## config.mk

```make
export PLATFORM = asap7
export DESIGN_NAME = amm_traffic_driver
export DESIGN_NICKNAME = d
export VERILOG_FILES = /design/src/rtl/memory_checker_pkg.sv /design/src/rtl/rd_pending_tracker.sv /design/src/rtl/amm_traffic_driver.sv
export SDC_FILE = /design/constraint.sdc
export NUM_CORES = 1
export LEC_CHECK = 0
export BUFFER_PORTS_ARGS = -buffer_cell BUFx2_ASAP7_75t_R
export CAP_MARGIN = 10
export CORE_MARGIN = 2.5
export CORE_UTILIZATION = 61
export CORNER = TC
export CTS_BUF_LIST = BUFx8_ASAP7_75t_R
export CTS_CLUSTER_DIAMETER = 10
export DETAILED_ROUTE_END_ITERATION = 10
export PLACE_DENSITY = 0.89
export SYNTH_ARGS = -nofsm -noshare
export SYNTH_HDL_FRONTEND = slang
export SYNTH_HIERARCHICAL = 1
export SYNTH_MINIMUM_KEEP_SIZE = 0
export SYNTH_SLANG_ARGS = --single-unit
export TNS_END_PERCENT = 1
```

## constraint.sdc

```tcl
# times in ps, capacitances in fF
create_clock -name clk_i -period 1070 [get_ports clk_i]
set_clock_uncertainty 20 [all_clocks]
set_input_delay 214 -clock clk_i [delete_from_list [all_inputs] [get_ports clk_i]]
set_output_delay 214 -clock clk_i [all_outputs]
set_load 2 [all_outputs]
```

## src/rtl/memory_checker_pkg.sv

```systemverilog
// Shared types for the memory checker stages.
package memory_checker_pkg;

    typedef enum logic {
        OP_READ  = 1'b0,
        OP_WRITE = 1'b1
    } op_t;

    typedef enum logic [1:0] {
        IDLE      = 2'd0,
        WRITE     = 2'd1,
        READ_WAIT = 2'd2,
        READ      = 2'd3
    } drv_state_t;

    // 32-bit write pattern for a beat: seed plus beat index.
    function automatic logic [31:0] pattern_word(input logic [31:0] seed, input logic [31:0] beat);
        return seed + beat;
    endfunction

endpackage

```

## src/rtl/rd_pending_tracker.sv

```systemverilog
// Counts read words requested but not yet returned; flags overflow risk and underflow.
module rd_pending_tracker #(
    parameter int MAX_PENDING = 2048,
    parameter int ADD_W       = 11
) (
    input  logic             clk,
    input  logic             rst,
    input  logic [ADD_W-1:0] add,
    input  logic             add_en,
    input  logic             dec_en,
    output logic [$clog2(MAX_PENDING):0] count_next,
    output logic             would_overflow,
    output logic             underflow
);
    localparam int CNT_W = $clog2(MAX_PENDING) + 1;
    localparam int SW    = ((CNT_W > ADD_W) ? CNT_W : ADD_W) + 1;

    logic [CNT_W-1:0] count;
    logic [SW-1:0]    sum;

    assign sum            = SW'(count) + SW'(add);
    assign would_overflow = sum > SW'(MAX_PENDING);

    always_comb begin
        count_next = count;
        underflow  = 1'b0;
        if (add_en) begin
            // a word returning in the same cycle is netted against the new burst
            count_next = CNT_W'(sum - SW'(dec_en));
        end else if (dec_en) begin
            if (count == '0) underflow = 1'b1;
            else             count_next = count - CNT_W'(1);
        end
    end

    always_ff @(posedge clk or posedge rst) begin
        if (rst) count <= '0;
        else     count <= count_next;
    end

endmodule

```

## src/rtl/amm_traffic_driver.sv

```systemverilog
// Avalon-MM master driving one read or write burst per command.
// state     | meaning
// IDLE      | waiting for a command (cmd_ready_o high)
// WRITE     | issuing write beats, one per accepted cycle
// READ_WAIT | holding a read until pending words leave room
// READ      | read request on the bus until accepted
module amm_traffic_driver
    import memory_checker_pkg::*;
#(
    parameter int AMM_DATA_W        = 128,
    parameter int AMM_ADDR_W        = 12,
    parameter int AMM_BURST_W       = 11,
    parameter int BYTE_PER_WORD     = AMM_DATA_W / 8,
    parameter int MAX_PENDING_WORDS = 2048
) (
    input  logic                     clk_i,
    input  logic                     rst_i,
    input  logic                     cmd_valid_i,
    output logic                     cmd_ready_o,
    input  logic                     cmd_op_i,
    input  logic [AMM_ADDR_W-1:0]    cmd_addr_i,
    input  logic [AMM_BURST_W-1:0]   cmd_burstcount_i,
    input  logic [BYTE_PER_WORD-1:0] cmd_byteenable_i,
    input  logic [31:0]              cmd_seed_i,
    output logic                     done_o,
    output logic                     busy_o,
    output logic                     error_o,
    output logic [AMM_ADDR_W-1:0]    address_o,
    output logic [AMM_BURST_W-1:0]   burstcount_o,
    output logic [BYTE_PER_WORD-1:0] byteenable_o,
    output logic [AMM_DATA_W-1:0]    writedata_o,
    output logic                     write_o,
    output logic                     read_o,
    input  logic                     waitrequest_i,
    input  logic                     readdatavalid_i
);
    localparam int REPS = AMM_DATA_W / 32;

    drv_state_t                    state;
    logic [AMM_BURST_W-1:0]        beat;
    logic [AMM_BURST_W-1:0]        beat_inc;
    logic [31:0]                   seed;
    logic [$clog2(MAX_PENDING_WORDS):0] pend_next;
    logic                          would_overflow;
    logic                          underflow;
    logic                          read_accept;

    assign beat_inc    = beat + AMM_BURST_W'(1);
    assign read_accept = read_o && !waitrequest_i;

    rd_pending_tracker #(
        .MAX_PENDING (MAX_PENDING_WORDS),
        .ADD_W       (AMM_BURST_W)
    ) u_pending (
        .clk            (clk_i),
        .rst            (rst_i),
        .add            (burstcount_o),
        .add_en         (read_accept),
        .dec_en         (readdatavalid_i),
        .count_next     (pend_next),
        .would_overflow (would_overflow),
        .underflow      (underflow)
    );

    always_ff @(posedge clk_i or posedge rst_i) begin
        if (rst_i) begin
            state        <= IDLE;
            beat         <= '0;
            seed         <= '0;
            cmd_ready_o  <= 1'b1;
            done_o       <= 1'b0;
            busy_o       <= 1'b0;
            error_o      <= 1'b0;
            address_o    <= '0;
            burstcount_o <= '0;
            byteenable_o <= '0;
            writedata_o  <= '0;
            write_o      <= 1'b0;
            read_o       <= 1'b0;
        end else begin
            done_o  <= 1'b0;
            busy_o  <= 1'b1;
            error_o <= error_o | underflow;
            unique case (state)
                IDLE: begin
                    busy_o <= pend_next != '0;
                    if (cmd_valid_i) begin
                        if (cmd_burstcount_i == '0) begin
                            error_o <= 1'b1;
                            done_o  <= 1'b1;
                        end else begin
                            address_o    <= cmd_addr_i;
                            burstcount_o <= cmd_burstcount_i;
                            byteenable_o <= cmd_byteenable_i;
                            seed         <= cmd_seed_i;
                            beat         <= '0;
                            cmd_ready_o  <= 1'b0;
                            busy_o       <= 1'b1;
                            if (op_t'(cmd_op_i) == OP_WRITE) begin
                                state       <= WRITE;
                                write_o     <= 1'b1;
                                writedata_o <= {REPS{cmd_seed_i}};
                            end else begin
                                state <= READ_WAIT;
                            end
                        end
                    end
                end
                WRITE: begin
                    if (!waitrequest_i) begin
                        beat <= beat_inc;
                        if (beat_inc == burstcount_o) begin
                            state       <= IDLE;
                            write_o     <= 1'b0;
                            done_o      <= 1'b1;
                            cmd_ready_o <= 1'b1;
                            busy_o      <= pend_next != '0;
                        end else begin
                            writedata_o <= {REPS{pattern_word(seed, 32'(beat_inc))}};
                        end
                    end
                end
                READ_WAIT: begin
                    if (!would_overflow) begin
                        state  <= READ;
                        read_o <= 1'b1;
                    end
                end
                READ: begin
                    if (!waitrequest_i) begin
                        state       <= IDLE;
                        read_o      <= 1'b0;
                        done_o      <= 1'b1;
                        cmd_ready_o <= 1'b1;
                        busy_o      <= pend_next != '0;
                    end
                end
                default: state <= IDLE;
            endcase
        end
    end

endmodule
```

==> results of run 1 <==
-- metrics by stage --
stage / power (W) / instance area, µm² / worst slack [ps]
finish: 0.00122 / 160 / 386
global route: 0.00127 / 160 / 364
CTS: 0.00123 / 160 / 387
detailed placement: 0.00110 / 155 / 334
global placement: 0.00109 / 155 / 343
floorplan: 0.00100 / 145 / 371
-- cell type report --
| type | instances | area (µm²) |
|---|---|---|
| multi-input cells | 655 | 71.8 |
| fillers | 1170 | 63.4 |
| flip-flops and latches | 134 | 50.8 |
| repair buffers | 253 | 18.6 |
| tie cells | 134 | 5.86 |
| inverters | 110 | 4.87 |
| well taps | 110 | 3.21 |
| clock buffers | 17 | 2.97 |
| clock inverters | 15 | 1.49 |
-- worst max path at each step --
| stage | from | endpoint | slack (ps) | cells after the start |
|---|---|---|---|---|
| 2_1_floorplan | rst_i | cmd_ready_o | 371 | 1 |
| 5_1_grt | beat[0] | writedata_o[121] | 364 | 11 |
| 3_5_place_dp | cmd_burstcount_i[4] | writedata_o[121] | 334 | 11 |
| 3_3_place_gp | cmd_burstcount_i[4] | writedata_o[113] | 343 | 11 |
| 4_1_cts | beat[1] | writedata_o[121] | 387 | 11 |
| 6_report | beat[1] | writedata_o[109] | 386 | 11 |
-- report_power, final --
group          leakage (nW)  switching [W]  internal [W]
clock network          5.53      0.0000639     0.0000602
registers              24.5      0.0000880      0.000249
logic                  81.9       0.000368      0.000393
-- cell usage after synthesis (all sizes together), types with 12 or more instances --
cell	instances
XNOR2	64
NAND2	112
NOR2	25
OR3	43
XOR2	20
BUF	148
OA21	110
OR4	22
DFFASRHQN	134
AND3	24
OA211	23
AO21	56
OR2	21
AND2	35
AND4	12
INV	110
-- sequential cells by signal (all words and copies together) (netlist names), 2 cells and up --
register         count
u_pending/count     12
writedata_o         32
state                2
burstcount_o        11
seed                32
byteenable_o        16
beat                11
address_o           12
-- metal layers --
| layer | global-route usage [%] | vias to the layer above | wire [µm] |
|---|---|---|---|
| M1 | - | 3772 | - |
| M5 | 2.47 | 2 | 138 |
| M4 | 6.02 | 127 | 491 |
| M6 | 0 | 0 | 3 |
| M3 | 18.3 | 716 | 1510 |
| M2 | 19.0 | 5450 | 1060 |
| M7 | 0 | - | 0 |
-- kinds of logic after synthesis --
| family | after synthesis |
|---|---|
| AO/OA/AOI/OAI | 247 |
| XOR/XNOR | 84 |
| adder cells (fa/ha/maj) | 12 |
| buffers and inverters | 258 |
| flip-flops | 134 |
| other | 2 |
| AND/OR/NAND/NOR | 312 |
==> flow_metrics.tcl, run 1 <==
set metrics [dict create \
    final_common_cell "BUFx2" \
    leakage_nw 112 \
    final_cell_mix "BUFx2 (249), DFFASRHQNx1 (134), TIEHIx1 (134)" \
    worstPathMaxFanout 40 \
    synth_comb_area_leader "simple AND/OR/NAND/NOR gates" \
    slowest_delay_ps 100 \
    drc 0 \
    totalWireLength_mm 3.20 \
    htree_num_levels 4 \
    period_minus_slack_ps 684 \
    r2r_setup_slack_ps 386 \
    min_delay_worst_endpoint "cmd_ready_o" \
    dp.cells 1396 \
    vias 10100 \
    r2r-start "beat[1]" \
    cp.required_ps 1094 \
    firstDrtPassIters 4 \
    core_um2 223 \
    io_buffers 249 \
    ys_ff_latch 134 \
    synth.distinct_cells 45 \
    dieHeight_um 20.1 \
    tightestPinTransition_ps 241 \
    hold_path.class "flip-flop to flip-flop" \
    fmax_mhz 1460 \
    crit_path_start_kind "flip-flop" \
    synth_xor_area_share_pct 9.74 \
    grt_pass1_vias 9328 \
    finalHoldViolCount 0 \
    synth_fa_ha_area_share_pct 1.24 \
    rsz0062_at_grt "no" \
    slowest_stage "OR5x1" \
    clock_latency_ps 65 \
    root_buffer "BUFx8" \
    r2r-end "writedata_o[109]" \
    drive_gt1_share_pct 45.0 \
    cts_tree "built" \
    clock_path_buffers 2 \
    whs_ps 41.3 \
    grt_max_degree 91 \
    cts.sinks 134 \
    critPathArrivalTime_ps 708 \
    status "complete, no violations" \
    peakVddDrop_v 0.00252 \
    path_cells "OR5x1, OR3x1, XOR2x2, XNOR2x1, OR5x1, OR4x1, OAI21x1, AO21x2, BUFx3, OR3x1, OA211x2" \
    gp_congestion 0.560 \
    antennaDiodeCount 0 \
    avgSynthCellArea_um2 0.132 \
    netlist_area_um2 139 \
    pwr_density_cell_mw_per_mm2 7660 \
    cts.clk_slew.worst_paths_ps 17 \
    maxSlewHeadroom_pct 24.7 \
    post_drt_via_cell_ratio 7.05 \
    synth-simple-area-share_pct 20.9 \
    cts_hold_buffers 0 \
    holdCritStartpoint "cmd_ready_o" \
    period_share_pct 63.9 \
    fin_cells 1428 \
    grt_overflow 0 \
    hold_depth 1 \
    final_nets 1384 \
    dp_hpwl_mm 2.55 \
    final_util_pct 71.6 \
    max_cap_violations 0 \
    row_count 55 \
    path_delay_family "simple AND/OR/NAND/NOR gates" \
    wire_per_inst_um 2.24 \
    ys_seq_area_share_pct 36.6 \
    synthDominantCellAreaShare_pct 36.6 \
    synth_compound_area_share_pct 19.8 \
    post-cts-setup-buffers 0 \
    slew_viol_final 0 \
    async_flop_share_pct 100 \
    ioPinCount 250 \
    ant_nets 0 \
    ys_top_cells_by_area "DFFASRHQNx1 (37%), OA21x2 (8.1%), BUFx2 (7.1%)" \
    numCtsBuffers 17 \
    area_delta_synth_final_pct 14.9 \
    r2r_cells 11 \
    die-area_um2 404 \
    gr-usage-all-layers_pct 9.33 \
    critPathBufInv 1 \
    finalSetupTns_ps 0 \
    start_util_pct 62.3 \
    synth_top_area_cell "DFFASRHQNx1" \
    syn_inst 1049 \
    cts_resized 0 \
    first_iter_violations 233 \
    setup_viol 0 \
    end_kind "flip-flop" \
    criticalPathCategory "flip-flop to flip-flop" \
    die_w_um 20.1 \
    grt_pass1_wl_mm 4.95 \
    yosys_warnings 33 \
    synth_flop_cell "DFFASRHQNx1" \
]
Power figures use the tool's default switching activity.
==> inputs of run 2 (changes only) <==
--- a/config.mk
+++ b/config.mk
@@ -5,15 +5,16 @@
 export SDC_FILE = /design/constraint.sdc
 export NUM_CORES = 1
 export LEC_CHECK = 0
+export ABC_AREA = 1
 export BUFFER_PORTS_ARGS = -buffer_cell BUFx2_ASAP7_75t_R
 export CAP_MARGIN = 10
 export CORE_MARGIN = 2.5
-export CORE_UTILIZATION = 61
+export CORE_UTILIZATION = 52
 export CORNER = TC
 export CTS_BUF_LIST = BUFx8_ASAP7_75t_R
 export CTS_CLUSTER_DIAMETER = 10
 export DETAILED_ROUTE_END_ITERATION = 10
-export PLACE_DENSITY = 0.89
+export PLACE_DENSITY = 0.81
 export SYNTH_ARGS = -nofsm -noshare
 export SYNTH_HDL_FRONTEND = slang
 export SYNTH_HIERARCHICAL = 1
==> constraint.sdc (replaced) <==
# times in ps, capacitances in fF
create_clock -name clk_i -period 570 [get_ports clk_i]
set_clock_uncertainty 20 [all_clocks]
set_input_delay 114 -clock clk_i [delete_from_list [all_inputs] [get_ports clk_i]]
set_output_delay 114 -clock clk_i [all_outputs]
set_load 2 [all_outputs]
==> run 2 against run 1 <==
  * Combinational power increased by 110%
  * Sequential power increased by 73%
  * Count of clock-buffer cells in the layout unchanged
  * Area after synthesis increased by 7.3%
  * Critical path type unchanged
  * Die area increased by 19%
  * Cell area increased by 7.9%
  * Worst hold slack got worse by 2.8 ps
  * Non-clock buffer count increased by 7
  * Maximum frequency increased by 27%
  * First-iteration DRC count decreased by 15%
  * Register-to-register slack got worse by 350 ps
  * Synthesized cell count increased by 16%
==> flow_metrics.tcl, run 2 <==
set metrics [dict create \
    setup_ws_ps 31.7 \
    final_util_pct 62.1 \
    core_um2 277 \
    post_drt_via_cell_ratio 6.68 \
    cts_tree "built" \
    clock_latency_ps 63 \
    seq_area_um2 50.8 \
    p_comb_share_pct 66.0 \
    fmax_mhz 1860 \
    final_cell_mix "BUFx2 (249), INVx1 (189), NAND2x1 (174)" \
    p_total_w 0.00241 \
    ioPinCount 250 \
    holdCritStartpoint "writedata_o[108]" \
    grt_overflow 0 \
    cts.sinks 134 \
    worstPathMaxFanout 5 \
    gp_congestion 0.569 \
    row_count 61 \
    multiInputGateArea_um2 79.5 \
    die_w_um 21.9 \
    ant_nets 0 \
    synth_comb_area_leader "simple AND/OR/NAND/NOR gates" \
    dp_hpwl_mm 2.98 \
    ys_seq_area_share_pct 34.1 \
    grt_max_degree 79 \
    antennaDiodeCount 0 \
    top_regs "seed (32), writedata_o (32), byteenable_o (16)" \
    htree_num_levels 4 \
    finalHoldViolCount 0 \
    synth_top_area_cell "DFFASRHQNx1" \
    drive_gt1_share_pct 32.9 \
    yosys_warnings 33 \
    period_minus_slack_ps 538 \
    peakVddDrop_v 0.00431 \
    slew_viol_final 0 \
    synth-simple-area-share_pct 25.7 \
    grt_pass1_wl_mm 5.53 \
    tightestPinTransition_ps 246 \
    pwr_density_cell_mw_per_mm2 14000 \
    totalWireLength_mm 3.64 \
    netlist_area_um2 149 \
    numCtsBuffers 17 \
    die-area_um2 481 \
    setup_viol 0 \
    finalSetupTns_ps 0 \
    min_delay_worst_endpoint "writedata_o[108]" \
    cts.clk_slew.worst_paths_ps 18 \
    critPathArrivalTime_ps 574 \
    synth.distinct_cells 43 \
    p_sw_w 0.00116 \
    r2r_cells 18 \
    period_share_pct 94.4 \
    hold_depth 1 \
    p_sw_share_pct 47.9 \
    async_flop_share_pct 100 \
    crit_path_start_kind "flip-flop" \
    synth_fa_ha_area_share_pct 0.450 \
    seqPwrFrac_pct 24.2 \
    dieHeight_um 21.9 \
    final_common_cell "BUFx2" \
    clock_path_buffers 2 \
    wire_per_inst_um 2.24 \
    syn_inst 1212 \
    r2r-start "burstcount_o[0]" \
    end_kind "flip-flop" \
    ys_ff_latch 134 \
    gr-usage-all-layers_pct 8.98 \
    pre_cts_ws_ps 40.5 \
    ys_top_cells_by_area "DFFASRHQNx1 (34%), NAND2x1 (10%), BUFx2 (6.1%)" \
    internal_power_w 0.00126 \
    maxSlewHeadroom_pct 23.2 \
    avgSynthCellArea_um2 0.123 \
    fillCellCount 1477 \
    synth_flop_cell "DFFASRHQNx1" \
    grt_pass1_vias 10100 \
    firstDrtPassIters 4 \
    synth_xor_area_share_pct 6.19 \
    synthDominantCellAreaShare_pct 34.1 \
    io_buffers 249 \
    hold_path.class "flip-flop to flip-flop" \
    synth_compound_area_share_pct 21.0 \
    first_iter_violations 197 \
    synthTopCellsByCount "INVx1 (190), NAND2x1 (174), DFFASRHQNx1 (134), BUFx2 (125), NOR2x1 (95)" \
    cts_hold_buffers 0 \
    vias 10900 \
    max_cap_violations 0 \
    start_util_pct 53.7 \
    post-cts-setup-buffers 0 \
    root_buffer "BUFx8" \
    drc 0 \
    criticalPathCategory "flip-flop to flip-flop" \
    status "complete, no violations" \
    area_delta_synth_final_pct 15.5 \
    r2r_setup_slack_ps 32 \
    yosysMostFrequentCell "INVx1" \
    cts_resized 0 \
    final_nets 1569 \
    clkPwrFrac_pct 9.8 \
    r2r-end "busy_o" \
    rsz0062_at_grt "no" \
    leakage_nw 119 \
    cp.required_ps 605 \
]
==> run 2: cell types whose count changed after synthesis, moves of 11 or more <==
cell     previous run  this run
OA211x2            23         1
OA21x2            110        88
NOR2x1             25        95
OR3x1              43        12
AOI21x1             7        61
NAND3x1             5        20
OR2x2              21         1
XOR2x2             20        44
BUFx2             136       125
INVx1             108       190
XNOR2x2            60         7
OAI21x1            10        67
NAND2x1           112       174
OR4x1              22         4
==> run 2: metal layers <==
metal,GRT usage (%),up-vias,wire length [µm]
M2,18.6,5830,1210
M6,0,0,0
M4,6.24,155,626
M1,-,4138,-
M5,3.22,0,212
M3,16.4,738,1590
M7,0,-,0
==> run 2: kinds of logic (layout without fill, tap and decap cells) <==
kind of cell | count (synthesis) | in the layout
compound gates | 289 | 289
xor+xnor | 57 | 57
fa+ha+maj | 4 | 4
buf+inv | 327 | 486
flops | 134 | 134
other cells | 2 | 134
simple gates | 399 | 399
==> run 2: per-stage QoR <==
stage / instance area (µm²) / hold slack [ps] / instances
after floorplan: 155 / 34.9 / 1344
after global placement: 168 / 37.6 / 1593
after detailed placement: 168 / 38.2 / 1593
after CTS: 172 / 38.3 / 1625
after global routing: 172 / 39.8 / 1625
final: 172 / 38.5 / 1625
==> run 2: power groups by stage <==
stage | Clock (W) | Combinational, W | Sequential (W)
final | 0.000236 | 0.00159 | 0.000584
after global routing | 0.000247 | 0.00167 | 0.000593
after CTS | 0.000238 | 0.00160 | 0.000584
after detailed placement | 0 | 0.00159 | 0.000589
after global placement | 0 | 0.00158 | 0.000589
after floorplan | 0 | 0.00138 | 0.000562
==> run 2: worst max path at each step <==
| stage | start | to | cells past startpoint |
|---|---|---|---|
| 4_1_cts | burstcount_o[0] | busy_o | 18 |
| 6_report | burstcount_o[0] | busy_o | 18 |
| 3_3_place_gp | burstcount_o[0] | busy_o | 18 |
| 3_5_place_dp | burstcount_o[0] | busy_o | 18 |
| 2_1_floorplan | burstcount_o[0] | busy_o | 18 |
| 5_1_grt | burstcount_o[0] | busy_o | 18 |
==> run 2: final cells by class <==
| cell class | count | share of cell area, % |
|---|---|---|
| multi-input combinational | 749 | 46.2 |
| sequential | 134 | 29.5 |
| timing repair buffer | 260 | 11.2 |
| inverter | 194 | 5.00 |
| tie | 134 | 3.40 |
| tap | 122 | 2.07 |
| clock buffer | 17 | 1.73 |
| clock inverter | 15 | 0.872 |
==> run 2: critical path: stages, from the launching register on <==
cell,delay [ps]
DFFASRHQNx1,61
INVx1,21
INVx1,14
NOR2x1,16
INVx1,16
FAx1,65
NOR2x1,34
NAND2x1,28
NOR2x1,25
NAND2x2,26
INVx3,15
NAND3x2,24
NOR3x2,21
OAI21x1,19
OAI21x1,14
OR4x1,37
OR5x1,44
NOR2x1,15
OAI21x1,12
==> inputs of run 3 (changes only) <==
--- a/config.mk
+++ b/config.mk
@@ -14,7 +14,7 @@
 export CTS_BUF_LIST = BUFx8_ASAP7_75t_R
 export CTS_CLUSTER_DIAMETER = 10
 export DETAILED_ROUTE_END_ITERATION = 10
-export PLACE_DENSITY = 0.81
+export PLACE_DENSITY = 0.84
 export SYNTH_ARGS = -nofsm -noshare
 export SYNTH_HDL_FRONTEND = slang
 export SYNTH_HIERARCHICAL = 1
==> run 3 against run 2 <==
  * Die area did not move
  * Critical path depth is the same
  * Worst hold slack worse by 2.6 ps
  * Wire length rose by 0.39%
  * Count of clock-buffer cells in the layout increased by 1
  * Global-route usage is essentially flat
  * Worst setup slack got worse by 13 ps
  * Total power rose by 0.36%
  * Maximum frequency fell by 2.3%
  * Critical path type unchanged
  * Critical endpoint unchanged
==> flow_metrics.tcl, run 3 (synthesis gave the netlist of run 2 again) <==
set metrics [dict create \
    start_util_pct 53.7 \
    cts.clk_slew.worst_paths_ps 17 \
    p_sw_share_pct 47.9 \
    seqPwrFrac_pct 24.2 \
    totalWireLength_mm 3.65 \
    antennaDiodeCount 0 \
    htree_num_levels 4 \
    vias 10900 \
    gp_congestion 0.560 \
    hold_path.class "flip-flop to flip-flop" \
    drive_gt1_share_pct 32.8 \
    first_iter_violations 250 \
    numCtsBuffers 17 \
    period_share_pct 96.7 \
    root_buffer "BUFx8" \
    ioPinCount 250 \
    crit_path_start_kind "flip-flop" \
    cts_resized 0 \
    r2r-start "burstcount_o[0]" \
    top_regs "seed (32), writedata_o (32), byteenable_o (16)" \
    setup_viol 0 \
    end_kind "flip-flop" \
    dp_hpwl_mm 2.94 \
    p_comb_share_pct 65.8 \
    io_buffers 249 \
    row_count 61 \
    final_common_cell "BUFx2" \
    p_sw_w 0.00116 \
    finalHoldViolCount 0 \
    cts_tree "built" \
    fin_cells 1622 \
    core_um2 277 \
    gr-usage-all-layers_pct 8.94 \
    fmax_mhz 1810 \
    period_minus_slack_ps 551 \
    final_cell_mix "BUFx2 (249), INVx1 (188), NAND2x1 (174)" \
    firstDrtPassIters 4 \
    stdcell_area_um2 172 \
    leakage_nw 119 \
    fillCellCount 1449 \
    internal_power_w 0.00126 \
    status "complete, no violations" \
    clock_latency_ps 65 \
    hold_depth 1 \
    p_total_w 0.00242 \
    tightestPinTransition_ps 299 \
    pwr_density_cell_mw_per_mm2 14100 \
    holdCritStartpoint "cmd_ready_o" \
    r2r_cells 18 \
    worstPathMaxFanout 5 \
    final_nets 1567 \
    cts.sinks 134 \
    whs_ps 35.9 \
    dp.cells 1589 \
    r2r-end "busy_o" \
    clock_path_buffers 2 \
    r2r_setup_slack_ps 19 \
    clkPwrFrac_pct 10.0 \
    place_area_um2 167 \
    die_w_um 21.9 \
    grt_pass1_wl_mm 5.54 \
    max_cap_violations 0 \
    area_delta_synth_final_pct 15.4 \
    dieHeight_um 21.9 \
    wire_per_inst_um 2.25 \
    die-area_um2 481 \
    maxSlewHeadroom_pct 6.48 \
    grt_overflow 0 \
    peakVddDrop_v 0.00430 \
    drc 0 \
    slew_viol_final 0 \
    grt_max_degree 143 \
    post_drt_via_cell_ratio 6.74 \
    cp.required_ps 606 \
    ant_nets 0 \
    finalSetupTns_ps 0 \
    min_delay_worst_endpoint "cmd_ready_o" \
    criticalPathCategory "flip-flop to flip-flop" \
    critPathArrivalTime_ps 587 \
    grt_pass1_vias 10200 \
]
==> run 3: cell types whose count changed in the layout (fill, tap and decap cells not counted), sizes merged <==
| cell | delta |
|---|---|
| BUF | -1 |
| INV | -2 |
==> run 3: timing repair <==
action | 4_1_cts | 5_1_grt
setup endpoints to repair | 0 | 1
setup buffers | 0 | 2
hold buffers | 0 | 0
==> run 3: worst max-delay path by stage <==
stage	start	endpoint
6_report	burstcount_o[0]	busy_o
5_1_grt	burstcount_o[0]	busy_o
4_1_cts	burstcount_o[0]	busy_o
3_5_place_dp	burstcount_o[0]	busy_o
3_3_place_gp	burstcount_o[0]	busy_o
2_1_floorplan	burstcount_o[0]	busy_o
==> run 3: power groups by stage <==
stage / sequential, W / clock (W) / combinational (W)
floorplan: 0.000562 / 0 / 0.00138
global placement: 0.000591 / 0 / 0.00157
detailed placement: 0.000591 / 0 / 0.00159
CTS: 0.000586 / 0.000243 / 0.00159
global route: 0.000595 / 0.000252 / 0.00167
finish: 0.000587 / 0.000242 / 0.00159
==> run 3: stage by stage <==
stage / util (%) / setup slack [ps]
final: 62.0 / 19.0
after global routing: 62.0 / -0.302
after CTS: 61.9 / 19.0
after detailed placement: 60.3 / 24.8
after global placement: 60.3 / 40.2
after floorplan: - / 46.6
==> run 3: per-layer routing <==
| layer | global-route usage, % | vias to the layer above | share of wire, % | wire length [µm] |
|---|---|---|---|---|
| M1 | - | 4132 | - | - |
| M7 | 0 | - | 0 | 0 |
| M6 | 0 | 2 | 0.027 | 1 |
| M2 | 17.9 | 5878 | 33 | 1190 |
| M4 | 6.26 | 154 | 17 | 620 |
| M5 | 3.24 | 4 | 5.7 | 207 |
| M3 | 16.8 | 768 | 45 | 1630 |
==> run 3: layout make-up <==
cell class              count  area, µm²  area share [%]
repair buffers            258       19.1            11.1
multi-input cells         749       79.5            46.2
clock buffers              18       3.15            1.83
well taps                 122       3.56            2.07
inverters                 194       8.62            5.01
clock inverters            13       1.43           0.830
tie cells                 134       5.86            3.41
flip-flops and latches    134       50.8            29.5
==> run 3: worst max-delay path: stages, from the launching register on <==
cell,delay [ps]
DFFASRHQNx1,68
INVx1,24
INVx1,13
NOR2x1,15
INVx1,17
FAx1,67
NOR2x1,34
NAND2x1,29
NOR2x1,26
NAND2x2,26
INVx3,14
NAND3x2,24
NOR3x2,22
OAI21x1,17
OAI21x1,14
OR4x1,36
OR5x1,45
NOR2x1,15
OAI21x1,12
